File: config.mk
export PLATFORM = ihp-sg13g2
export DESIGN_NAME = instr_fetch
export DESIGN_NICKNAME = d
export VERILOG_FILES = /design/src/rtl/instr_fetch.sv
export SDC_FILE = /design/constraint.sdc
export NUM_CORES = 1
export LEC_CHECK = 0
export BUFFER_PORTS_ARGS = -buffer_cell sg13g2_buf_4
export CAP_MARGIN = 20
export CORE_UTILIZATION = 40
export DETAILED_ROUTE_END_ITERATION = 12
export SETUP_SLACK_MARGIN = 0.02
export SLEW_MARGIN = 20
export SYNTH_ARGS = -nofsm -noshare
export SYNTH_HDL_FRONTEND = slang
export SYNTH_SLANG_ARGS = --single-unit
File: constraint.sdc
create_clock -name clk -period 1.3 [get_ports clk]
set_clock_uncertainty 0.05 [all_clocks]
set_input_delay 0.26 -clock clk [delete_from_list [all_inputs] [get_ports clk]]
set_output_delay 0.26 -clock clk [all_outputs]
set_load 0.005 [all_outputs]
File: src/rtl/instr_fetch.sv
// ---------------------------------------------------------------------------
// instr_fetch
//   Fetch stage in front of the control decoder. Owns the program counter,
//   drives a synchronous-read instruction memory, and presents one
//   instruction per cycle with a valid flag. It handles redirects from
//   execute and stalls from downstream. When it presents the program-end
//   instruction, it raises done.
//
// Parameters
//   PC_W        program counter / instruction address width (wraps)
//   INSTR_W     instruction width
//   HALT_INSTR  encoding that terminates the program
//
// Ports
//   clk          in   rising-edge clock
//   reset        in   synchronous active-high reset
//   start        in   one-cycle pulse, begins fetching at address 0
//   stall        in   downstream not ready, hold the presented instruction
//   redirect     in   jump/taken branch for the instruction on instr
//   target       in   absolute redirect address
//   imem_addr    out  instruction memory read address (combinational)
//   imem_rdata   in   instruction memory data, one cycle after imem_addr
//   instr        out  instruction to decoder
//   instr_pc     out  address of instr
//   instr_valid  out  instr is live
//   done         out  program finished, held until start or reset
//
// Optional feature (macro FETCH_PERF_EN)
//   perf_cycles  out  saturating count of cycles spent in RUN
//   perf_instrs  out  saturating count of instr_valid && !stall cycles
// ---------------------------------------------------------------------------
module instr_fetch #(
  parameter int                   PC_W       = 10,
  parameter int                   INSTR_W    = 9,
  parameter logic [INSTR_W-1:0]   HALT_INSTR = 9'h1FE
) (
  input  logic               clk,
  input  logic               reset,
  input  logic               start,
  input  logic               stall,
  input  logic               redirect,
  input  logic [PC_W-1:0]    target,
  output logic [PC_W-1:0]    imem_addr,
  input  logic [INSTR_W-1:0] imem_rdata,
  output logic [INSTR_W-1:0] instr,
  output logic [PC_W-1:0]    instr_pc,
  output logic               instr_valid,
  output logic               done
`ifdef FETCH_PERF_EN
  ,
  output logic [31:0]        perf_cycles,
  output logic [31:0]        perf_instrs
`endif
);

  typedef enum logic [1:0] {
    IDLE = 2'd0,
    RUN  = 2'd1,
    DONE = 2'd2
  } state_t;

  state_t             state;
  state_t             state_next;
  logic [PC_W-1:0]    fpc;
  logic [PC_W-1:0]    fpc_next;
  logic [PC_W-1:0]    req_pc;
  logic [PC_W-1:0]    req_pc_next;
  logic               req_valid;
  logic               req_valid_next;
  logic [INSTR_W-1:0] instr_next;
  logic [PC_W-1:0]    instr_pc_next;
  logic               instr_valid_next;
  logic               done_next;
  logic               halt_hit;

  // Read address. Outside RUN, address 0 is always issued. A start pulse
  // then finds mem[0] on imem_rdata in the first RUN cycle, whatever fpc
  // was left holding by a previous halt. During a stall the outstanding
  // request is re-issued so the data still matches req_pc when the stall
  // releases.
  always_comb begin
    imem_addr = fpc;
    if (state != RUN) begin
      imem_addr = '0;
    end else if (stall && !redirect) begin
      imem_addr = req_pc;
    end else begin
      imem_addr = fpc;
    end
  end

  // A halt counts only when it is actually consumed, that is, when it is
  // valid and not stalled.
  assign halt_hit = instr_valid && (instr == HALT_INSTR) && !stall;

  // Next-state and next-register logic for the fetch FSM.
  always_comb begin
    state_next       = state;
    fpc_next         = fpc;
    req_pc_next      = req_pc;
    req_valid_next   = req_valid;
    instr_next       = instr;
    instr_pc_next    = instr_pc;
    instr_valid_next = instr_valid;
    done_next        = done;

    case (state)
      IDLE, DONE: begin
        if (start) begin
          // Address 0 is being issued this cycle, so the next fetch is 1.
          state_next     = RUN;
          fpc_next       = PC_W'(1);
          req_pc_next    = '0;
          req_valid_next = 1'b1;
          done_next      = 1'b0;
        end else begin
          state_next = state;
        end
      end

      RUN: begin
        if (redirect) begin
          // Squash the presented slot and the in-flight request. The
          // target is issued on the next cycle, which gives a fixed
          // two-bubble penalty.
          instr_valid_next = 1'b0;
          req_valid_next   = 1'b0;
          fpc_next         = target;
        end else if (halt_hit) begin
          state_next       = DONE;
          done_next        = 1'b1;
          instr_valid_next = 1'b0;
          req_valid_next   = 1'b0;
        end else if (!stall) begin
          instr_next       = imem_rdata;
          instr_pc_next    = req_pc;
          instr_valid_next = req_valid;
          req_pc_next      = fpc;
          req_valid_next   = 1'b1;
          fpc_next         = fpc + PC_W'(1);
        end else begin
          // Stall: every register holds its value.
          state_next = RUN;
        end
      end

      default: begin
        state_next = IDLE;
      end
    endcase
  end

  // State and pipeline registers. Reset takes priority over all other inputs.
  always_ff @(posedge clk) begin
    if (reset) begin
      state       <= IDLE;
      fpc         <= '0;
      req_pc      <= '0;
      req_valid   <= 1'b0;
      instr       <= '0;
      instr_pc    <= '0;
      instr_valid <= 1'b0;
      done        <= 1'b0;
    end else begin
      state       <= state_next;
      fpc         <= fpc_next;
      req_pc      <= req_pc_next;
      req_valid   <= req_valid_next;
      instr       <= instr_next;
      instr_pc    <= instr_pc_next;
      instr_valid <= instr_valid_next;
      done        <= done_next;
    end
  end

`ifdef FETCH_PERF_EN
  // Saturating performance counters. They clear when a start is accepted.
  always_ff @(posedge clk) begin
    if (reset) begin
      perf_cycles <= 32'd0;
      perf_instrs <= 32'd0;
    end else if ((state != RUN) && start) begin
      perf_cycles <= 32'd0;
      perf_instrs <= 32'd0;
    end else begin
      if ((state == RUN) && (perf_cycles != 32'hFFFF_FFFF)) begin
        perf_cycles <= perf_cycles + 32'd1;
      end
      if (instr_valid && !stall && (perf_instrs != 32'hFFFF_FFFF)) begin
        perf_instrs <= perf_instrs + 32'd1;
      end
    end
  end
`endif

endmodule

# Word-level counts from Yosys, hierarchy flattened
# Cells that the tools add are included.
[totals]
regBits = 44
in_bits = 24
out_inout_bits = 31
[op_classes]
add_sub_neg = 1
eq_ne = 14
n_mux = 29
n_bitwise = 3
n_reduce_logical = 15
[op_table]
columns = ["cell", "n"]
rows = [
  ["$mux 10", 10],
  ["$pmux 10 s2", 2],
  ["$reduce_and 4->1", 3],
  ["$add 10x1->10 const B", 1],
  ["$mux 1", 10],
  ["$ne 2x2->1 const B", 5],
  ["$eq 9x9->1 const B", 1],
  ["$ne 3x3->1 const B", 3],
  ["$mux 2", 4],
  ["$reduce_and 3->1", 2],
  ["$reduce_and 5->1", 1],
  ["$ne 4x4->1 const B", 1],
  ["$pmux 1 s2", 2],
  ["$pmux 2 s2", 1],
  ["$logic_and 1x1->1", 3],
  ["$ne 3x1->1 const B", 1],
  ["$not 1->1", 3],
  ["$eq 2x1->1 const B", 1],
  ["$eq 2x2->1 const B", 1],
  ["$logic_not 1->1", 2],
  ["$logic_not 2->1", 1],
  ["$ne 2x1->1 const B", 1],
  ["$reduce_and 2->1", 1],
  ["$reduce_bool 2->1", 1],
  ["$reduce_or 2->1", 1],
]

# Depth between registers and ports, before layout
# Gate-level depths: netlist (run 1).
[logic_depth]
ltp_word = 6
depth_mapped = 7
mapped_depth_nobuf = 5

# Worst setup path after synthesis (run 1)
# No wires, ideal clock.
[synth_path]
kind = "register to register"
startpoint = "register instr[8]"
endpoint = "register fpc[7]"
setup_time_ns = 0.138
arrival_ns = 0.907
required_time_ns = 1.112
path_slack_ns = 0.205
path_stages_with_launch = 7
synth_period_minus_slack_ns = 1.095
cell_sequence = "dfrbpq_1 -> and3_2 -> and4_1 -> a21o_1 -> buf_8 -> a21oi_2 -> a221oi_1"
[synth_via]
elab_chain_len = 5
[synth_lines]
columns = ["item", "line_no", "source"]
rows = [
  ["start: declaration", "45", "output logic [INSTR_W-1:0] instr,"],
  ["start signal: assignment", "169", "instr <= instr_next;"],
  ["$eq 9x9->1", "94", "assign halt_hit = instr_valid && (instr == HALT_INSTR) && !stall;"],
  ["$logic_and 1x1->1 (2 in a row)", "94", ""],
  ["$ne 3x3->1 (no line)", "--", ""],
  ["$reduce_and 4->1 (no line)", "--", ""],
  ["end signal: assignment", "166", "fpc <= fpc_next;"],
  ["end: declaration", "64", "logic [PC_W-1:0] fpc;"],
]
# Every way passes these cells.
# A chain may end at the register's enable or synchronous reset.

# Worst setup path after layout (run 1)
[layout_path]
startpoint = "register state[1]"
endpoint = "output imem_addr[7]"
[layout_via]
elab_chain_len = 2
[layout_lines]
columns = ["item", "line_no", "source"]
rows = [
  ["start: declaration", "62", "state_t state;"],
  ["start signal: assignment", "165", "state <= state_next;"],
  ["$ne 2x1->1", "83", "if (state != RUN) begin"],
  ["$mux 10", "83", ""],
  ["end: declaration", "43", "output logic [PC_W-1:0] imem_addr,"],
]
# Every way passes these cells.

==> impl_metrics.toml, run 1 <==
[critical_path]
end_kind = "output pin"
cp.required_ps = 990
reg2reg_slack_ps = 60
crit-reg2reg-launch = "state[1]"
ff2ff_path_depth = 9
startpoint_type = "register"
path_class = "reg2out"
critPathArrivalTime_ps = 1080
reg2reg_to = "req_pc[7]"
path_max_fanout = 8

[cts]
cts_tree = "done"
cts-root-buf = "buf_4"
cts_max_level = 3
clk_latency_ps = 230
cts_buffers = 9
path_clk_slew_ps = 50
clk_path_buf_depth = 2
cts_num_sinks = 44

[sta]
tns_ps = -632.2
drv_fanout = 0
maxSlewViolCount = 0
timing.final.ws_setup_ps = -86.62
fin_crit_sh_pct = 106.7
rsz0062_at_grt = "yes"
tightestPinTransition_ps = 359.4
slew-limit-headroom_pct = 85.67
hold_slack_ps = 134.5
max_freq_mhz = 721.2
setup_violations = 10
hold_viol = 0
fin_crit_ps = 1387

[final_layout]
layout-drive-gt1-share_pct = 24.13
utilization_pct = 56.37
syn2layout_area_growth_pct = 36.94
n_antenna_cell = 0
finalNonFillerCells = 431
layout.nets = 453

[synth]
synth_comb_area_leader = "simple AND/OR/NAND/NOR gates"
netlist_area_sq_um = 4376
ys_top_cells_by_area = "dfrbpq_1 49%, nand2_1 11%, a21oi_1 7.3%"
syn-instance-count = 291
yosysUniqueCellTypes = 28
synthSimpleGateAreaFrac_pct = 24.59
synth_mux_area_share_pct = 0
yosys_warnings = 1
yosysSeqAreaShare_pct = 49.26
synth-compound-area-share_pct = 18.94
synth_xor_xnor_area_share_pct = 0
synth_flop_cell = "dfrbpq_1"
ys_ff_latch = 44
synth.top_cell.area_share_pct = 49.26
synth_common_cells = "65 x nand2_1, 44 x dfrbpq_1, 35 x a21oi_1"
yosys.area.top_type = "dfrbpq_1"
yosysMostFrequentCell = "nand2_1"
postSynthAreaPerCell_sq_um = 15.04

[global_route]
grt_first_pass_wirelength_mm = 14.98
metal2_usage_pct = 16.98
grt_max_degree = 9
grt_busiest_layer = "Metal2"
grt_use_metal3_pct = 10.86
grt_use_metal4_pct = 0
overflow = 0
grt_pass1_vias = 2391
antenna_found_initial = 0
track_usage_pct = 6.778

[pwr]
vdd_drop_max_mv = 7.297
p_per_area_nw_per_um2 = 451.1
power_uw = 2703
leakagePower_uw = 0.3175

[floorplanning]
core-area_sq_um = 10630
die_x_um = 139.6
fp.dieH_um = 139.6
num_tap_cells = 0
rows = 27
dieArea_sq_um = 19490
start_util_pct = 41.17
pin_count = 55

[job]
maxCapViolations = 0

[routing]
vias = 2352
drt-initial-drc-count = 145
drc = 0
vias_per_cell = 5.457
drt_wl_total_mm = 9.512
ant_nets = 0
routedWlPerCell_um = 22.07
dr.pass1.iters = 4

[worst_hold_path]
hold_path_end = "state[0]"
holdPathStages = 2
hold_path.class = "in2reg"
worstHoldStart = "reset"

[placed_design]
dp.cells = 410
io_buffers = 54
dp_hpwl_mm = 7.437
gp_congestion = 0.4739

[outcome]
violations = "negative setup slack"
status = "complete, but fails checks"
power breakdown:
group | switching [uW] | internal (uW) | total [uW]
clock network | 312 | 264 | 576
logic | 134 | 121 | 254
registers | 16.1 | 1860 | 1870
cells in the final DEF (no fill, tap or decap), drive strengths merged:
cell type / netlist / final
buf: 20 / 113
a21oi: 38 / 38
and4: 3 / 3
nand3: 20 / 20
nor2: 5 / 5
tiehi: 1 / 44
or2: 2 / 2
o21ai: 15 / 15
nor3: 6 / 6
nand2: 65 / 65
a221oi: 3 / 3
nand4: 7 / 7
nand2b: 4 / 4
nor2b: 7 / 7
dfrbpq: 44 / 44
and2: 3 / 3
and3: 2 / 2
or3: 3 / 3
a21o: 8 / 8
inv: 18 / 22
a22oi: 17 / 17
worst max path at each step:
stage                        end      from  slack (ps)
finish              imem_addr[7]  state[1]         -90
global route        imem_addr[7]  state[1]        -180
CTS                 imem_addr[7]  state[1]        -110
detailed placement      instr[0]     stall           1
global placement        instr[2]     stall          50
floorplan                 fpc[7]  instr[8]         210
metrics by stage:
stage | area (sq um) | setup WS [ps]
after global placement | 5637 | 53.31
after detailed placement | 5637 | 1.201
after CTS | 5806 | -105.7
final | 5993 | -86.62
after global routing | 5993 | -182.7
after floorplan | 4688 | 205.0
registers in the layout (all words and copies together) (netlist names):
signal,cells
fpc,10
instr_pc,10
req_pc,10
instr,9
state,2
done,1
instr_valid,1
req_valid,1
what timing repair did:
item / in CTS / in global routing
hold endpoints to repair: 0 / 0
gates resized for setup: 4 / 26
hold buffers: 0 / 0
setup buffers: 1 / 9
setup endpoints to repair: 10 / 47
pin swaps: 4 / 9
critical path: stages, from the launching register on:
cell	delay (ps)
dfrbpq_1	190
nand2b_2	130
nor2_2	70
and2_2	140
buf_8	90
a22oi_1	80
inv_1	50
buf_4	90
kinds of logic (layout without fill, tap and decap cells):
logic type	count (synthesis)	count (layout)
compound gates	81	81
other cells	1	44
buf+inv	38	135
flops	44	44
simple gates	127	127
layer usage:
metal | up-vias | wire length (um)
Metal3 | 44 | 4369
Metal1 | 1278 | -
Metal4 | 0 | 217
Metal5 | - | 0
Metal2 | 1030 | 4925
cell type report:
type / instances / area (sq um)
Clock buffer: 9 / 130.6
Multi-Input combinational cell: 208 / 1945
Sequential cell: 44 / 2159
Clock inverter: 4 / 21.77
Tie cell: 44 / 319.3
Fill cell: 631 / 4638
Inverter: 18 / 97.98
Timing Repair Buffer: 104 / 1319
Power figures use the tool's default switching activity.
==> inputs of run 2 (changes only) <==
--- a/config.mk
+++ b/config.mk
@@ -5,6 +5,7 @@
 export SDC_FILE = /design/constraint.sdc
 export NUM_CORES = 1
 export LEC_CHECK = 0
+export ABC_AREA = 1
 export BUFFER_PORTS_ARGS = -buffer_cell sg13g2_buf_4
 export CAP_MARGIN = 20
 export CORE_UTILIZATION = 40
==> run 2 against run 1 <==
  * The run still ends with negative setup slack unresolved
  * Wire length decreased by 4.9%
  * Critical path depth grew 1
  * Cell area rose by 1.2%
  * Setup slack gained 44 ps
  * Die area decreased by 5.0%
  * Global-route usage hardly changed
  * Sequential power up 5%
  * Flip-flop and latch count did not move
  * Cell count unchanged
  * Synthesized cell count fell by 4.1%
  * Area after synthesis fell by 6.6%
  * Register-to-register slack got worse by 60 ps
  * Critical path type unchanged
  * Critical endpoint is now imem_addr[8]
==> impl_metrics.toml, run 2 <==
[critical_path]
critPathCapture = "imem_addr[8]"
reg2reg_slack_ps = 0
path_class = "reg2out"
cp.required_ps = 990
end_kind = "output pin"
path_max_fanout = 2
ff2ff_path_depth = 13
startpoint = "state[0]"
critPathArrivalTime_ps = 1030
startpoint_type = "register"
crit-reg2reg-launch = "state[0]"
reg2reg_to = "instr_valid"

[pwr]
p_per_area_nw_per_um2 = 486.1
vdd_drop_max_mv = 6.474
power_uw = 2948
leakagePower_uw = 0.2810

[global_route]
grt_pass1_vias = 2294
track_usage_pct = 6.739
grt_first_pass_wirelength_mm = 14.00
grt_max_degree = 9
antenna_found_initial = 0
overflow = 0

[final_layout]
largestRegisters = "fpc: 10 flops, instr_pc: 10 flops, req_pc: 10 flops"
layout.nets = 453
final_cell_mix = "66 x buf_4, 44 x o21ai_1, 44 x tiehi"
fill_cells = 534
n_antenna_cell = 0
multi_input_area_sq_um = 1682
layout-drive-gt1-share_pct = 29.93
mostFrequentLayoutCell = "buf_4"
utilization_pct = 61.21
register_area_sq_um = 2161
syn2layout_area_growth_pct = 48.40

[cts]
path_clk_slew_ps = 50
clk_latency_ps = 230
cts_tree = "done"
cts_buffers = 9
cts_max_level = 3
cts-root-buf = "buf_4"
clk_path_buf_depth = 2
cts_num_sinks = 44

[routing]
vias_per_cell = 5.142
drc = 0
drt-initial-drc-count = 160
wl_metal4_um = 166
wl_metal2_mm = 5.139
ant_nets = 0
vias = 2216
routedWlPerCell_um = 20.99
drt_wl_total_mm = 9.047
dr.pass1.iters = 4
metal3_length_mm = 3.740

[sta]
fin_crit_sh_pct = 103.2
slew-limit-headroom_pct = 91.60
maxSlewViolCount = 0
rsz0062_at_grt = "yes"
hold_viol = 0
fin_crit_ps = 1342
max_freq_mhz = 745.1
timing.final.ws_setup_ps = -42.14
tightestPinTransition_ps = 210.6
setup_violations = 11
hold_slack_ps = 119.3
drv_fanout = 0

[floorplanning]
num_tap_cells = 0
core-area_sq_um = 9907
dieArea_sq_um = 18520
start_util_pct = 41.25
die_x_um = 136.1
rows = 26
fp.dieH_um = 136.1
pin_count = 55

[synth]
synth_comb_area_leader = "compound AO/OA/AOI/OAI gates"
synthSimpleGateAreaFrac_pct = 17.63
synth-compound-area-share_pct = 20.42
yosys_warnings = 1
postSynthAreaPerCell_sq_um = 14.65
synth_xor_xnor_area_share_pct = 0.7105
ys_ff_latch = 44
syn-instance-count = 279
yosys.area.top_type = "dfrbpq_1"
yosysUniqueCellTypes = 23
synth_mux_area_share_pct = 0
yosysSeqAreaShare_pct = 52.76
ys_top_cells_by_area = "dfrbpq_1 53%, o21ai_1 9.8%, a21oi_1 9.3%"
synth.top_cell.area_share_pct = 52.76
netlist_area_sq_um = 4086
synth_common_cells = "44 x dfrbpq_1, 44 x o21ai_1, 43 x nand2_1"
synth_flop_cell = "dfrbpq_1"

[worst_hold_path]
hold_path.class = "in2reg"
worstHoldStart = "reset"

[job]
maxCapViolations = 0

[placed_design]
gp_congestion = 0.4963
dp_hpwl_mm = 6.845
place_ws_ps = -18.84
io_buffers = 54

[outcome]
violations = "negative setup slack"
status = "complete, but fails checks"
==> run 2: worst min-delay path by stage <==
| stage | endpoint | slack (ps) | depth (start not counted) |
|---|---|---|---|
| 2_1_floorplan | instr_pc[0] | 230 | 2 |
| 3_3_place_gp | instr_pc[3] | 240 | 2 |
| 3_5_place_dp | instr_pc[3] | 240 | 2 |
| 4_1_cts | state[0] | 110 | 2 |
| 5_1_grt | req_pc[8] | 100 | 2 |
| 6_report | req_pc[8] | 120 | 2 |
==> run 2: cell type report <==
cell class	count	share of cell area, %
clock buffer	9	2.154
clock inverter	4	0.3591
inverter	41	4.040
multi-input combinational	181	27.74
sequential	44	35.64
tie	44	5.266
timing repair buffer	108	24.81
==> run 2: kinds of logic after synthesis <==
group	after synthesis
AO/OA/AOI/OAI	91
AND/OR/NAND/NOR	88
buffers and inverters	53
flip-flops	44
XOR/XNOR	2
other	1
==> run 2: stage by stage <==
step / cells / instance area [sq um] / setup TNS [ps]
floorplan: 322 / 4398 / 0
global placement: 398 / 5396 / 0
detailed placement: 398 / 5396 / -18.84
CTS: 415 / 5617 / -811.7
global route: 431 / 6064 / -3404
finish: 431 / 6064 / -124.2
==> run 2: worst max-delay path, stage by stage, from the launching register on <==
cell      delay [ps]
dfrbpq_2         190
inv_2             30
nor2_2           100
inv_4             40
nor2_2            80
buf_1            110
nand2_1           60
o21ai_1           70
buf_4            130
==> run 2: report_power, final <==
part	internal (uW)	switching, uW
clock network	264	308
logic	212	206
registers	1920	40.0
total	2390	554
==> run 2: repair_timing <==
action / CTS / global route
hold buffers: 0 / 0
resized for setup: 10 / 55
hold endpoints to repair: 0 / 0
setup buffers: 4 / 17
endpoints found under the setup margin: 10 / 53
pin swaps: 3 / 11
==> run 2: routing by layer <==
layer / track usage, % / vias to the layer above / share of wire, %
Metal5: 0 / - / 0
Metal3: 10.49 / 36 / 41
Metal1: - / 1210 / -
Metal4: 0.07637 / 0 / 1.8
Metal2: 17.16 / 970 / 57
==> inputs of run 3 (changes only) <==
==> constraint.sdc (replaced) <==
create_clock -name clk -period 1.3 [get_ports clk]
set_clock_uncertainty 0.05 [all_clocks]
set_input_delay 0.195 -clock clk [delete_from_list [all_inputs] [get_ports clk]]
set_output_delay 0.195 -clock clk [all_outputs]
set_load 0.005 [all_outputs]
==> run 3 against run 2 <==
  * Count of clock-buffer cells in the layout is the same
  * Wire length is 2.6% lower
  * The run now ends clean
  * Critical path depth unchanged
  * Clock power barely moved
  * Die area unchanged
  * Non-clock buffer count decreased by 7
  * Largest cell class unchanged
  * First-iteration DRC count down 38%
  * Cell count decreased by 1.6%
  * Power shrank 2.1%
  * Critical endpoint unchanged
  * Sequential power hardly changed
  * Core utilization decreased by 3.0 points
==> impl_metrics.toml, run 3 (synthesized netlist as in run 2, its figures left out) <==
[cts]
cts_max_level = 3
path_clk_slew_ps = 40
cts_hold_buf = 0
cts_tree = "done"
cts_buffers = 9
cts-root-buf = "buf_4"
cts_num_sinks = 44
clk_path_buf_depth = 2
clk_latency_ps = 230

[placed_design]
dp_hpwl_mm = 6.781
gp_congestion = 0.4974
io_buffers = 54
dp.cells = 403

[critical_path]
path_max_fanout = 5
path_class = "reg2out"
ff2ff_path_depth = 11
startpoint_type = "register"
critPathArrivalTime_ps = 1030
crit_slowest_cell = "dfrbpq_1"
cp.required_ps = 1050
cpMostUsedCell = "nor2_2"
reg2reg_to = "fpc[4]"
crit-reg2reg-launch = "state[0]"
cp_cell_sequence = "inv_2 > nor2_2 > inv_4 > nor2_2 > buf_8 > nand2_1 > o21ai_1 > buf_4"
critPathMaxStageDelay_ps = 190
end_kind = "output pin"
reg2reg_slack_ps = 50
critPathCapture = "imem_addr[8]"
startpoint = "state[0]"

[sta]
hold_viol = 0
fin_crit_ps = 1276
slew-limit-headroom_pct = 91.29
max_freq_mhz = 783.5
maxSlewViolCount = 0
setup_violations = 0
drv_fanout = 0
fin_crit_sh_pct = 98.18
tightestPinTransition_ps = 218.5
rsz0062_at_grt = "yes"

[global_route]
grt_max_degree = 9
grt_first_pass_wirelength_mm = 13.52
grt_pass1_vias = 2261
overflow = 0
track_usage_pct = 6.678
antenna_found_initial = 0

[routing]
routedWlPerCell_um = 20.79
vias_per_cell = 5.104
ant_nets = 0
drt_wl_total_mm = 8.816
drt-initial-drc-count = 99
vias = 2164
drc = 0
dr.pass1.iters = 4

[pwr]
p_int_uw = 2353
switching_share_pct = 18.41
leakagePower_uw = 0.2867
vdd_drop_max_mv = 12.06
power.switching_uw = 531.1
combPwrFrac_pct = 12.5
p_per_area_nw_per_um2 = 500.4
pwr-share-clk_pct = 19.8
power_frac_seq_pct = 67.7

[floorplanning]
die_x_um = 136.1
start_util_pct = 41.25
fp.dieH_um = 136.1
pin_count = 55
dieArea_sq_um = 18520
rows = 26
core-area_sq_um = 9907
num_tap_cells = 0

[final_layout]
largestRegisters = "fpc: 10 flops, instr_pc: 10 flops, req_pc: 10 flops"
finalNonFillerCells = 424
utilization_pct = 58.19
n_antenna_cell = 0
register_area_sq_um = 2163
multi_input_area_sq_um = 1617
layout.nets = 446
layout-drive-gt1-share_pct = 25.00
fill_cells = 573
syn2layout_area_growth_pct = 41.07
mostFrequentLayoutCell = "buf_4"
final_cell_mix = "69 x buf_4, 44 x o21ai_1, 44 x tiehi"

[outcome]
status = "complete, no violations"

[worst_hold_path]
hold_path.class = "in2reg"

[job]
maxCapViolations = 0
## run 3: cell count changes in the layout (fill, tap and decap cells not counted), moves of 3 or more
cell     change
buf_8       -12
nand2_2      -3
nand2_1      +3
buf_1        +4
a21oi_2      -6
a21oi_1      +6
buf_4        +3
## run 3: metal layers
| layer | part of all wire (%) | routed length, um | global-route usage [%] | vias to the layer above |
|---|---|---|---|---|
| Metal1 | - | - | - | 1196 |
| Metal2 | 55 | 4885 | 17.16 | 940 |
| Metal3 | 43 | 3794 | 10.33 | 28 |
| Metal4 | 1.5 | 136 | 0 | 0 |
| Metal5 | 0 | 0 | 0 | - |
## run 3: worst min-delay path by stage
stage               startpoint          end  slack (ps)  cells after the start
finish                   reset         done          50                      2
global route             reset         done          20                      2
CTS                      reset         done          40                      2
detailed placement   req_pc[1]  instr_pc[1]         240                      2
global placement     req_pc[0]  instr_pc[0]         230                      2
floorplan            req_pc[0]  instr_pc[0]         230                      2
## run 3: repair_timing
action	in CTS	in global routing
setup buffers	0	8
pin swaps	2	6
setup endpoints to repair	11	45
gates resized for setup	8	24
## run 3: critical path: cells and delay by family, from the launching register on
family	cells	cell delay [ps]
AO/OA/AOI/OAI	1	50
buffers and inverters	4	320
flip-flops	1	190
AND/OR/NAND/NOR	3	240
## run 3: final cells by class
type / count / area share [%]
clock buffer: 9 / 2.266
clock inverter: 4 / 0.3777
inverter: 41 / 4.123
multi-input combinational: 181 / 28.05
sequential: 44 / 37.52
tie: 44 / 5.540
timing repair buffer: 101 / 22.13
## run 3: power by group through the flow
stage	Combinational (uW)	Clock, uW	Sequential (uW)
floorplan	167	0	1970
finish	360	571	1950
global placement	318	0	1970
global route	401	647	1960
CTS	329	589	1950
detailed placement	322	0	1970
## run 3: through the flow
stage          cell area [sq um]  worst slack [ps]  hold slack [ps]  setup TNS, ps  total power [uW]
3_3_place_gp                5414             22.10            234.0              0              2292
6_report                    5764             23.71            45.46              0              2885
2_1_floorplan               4398             185.0            225.9              0              2136
3_5_place_dp                5414            -1.888            241.0         -1.888              2297
4_1_cts                     5588             5.458            35.26              0              2868
5_1_grt                     5764            -87.15            20.27         -715.9              3005
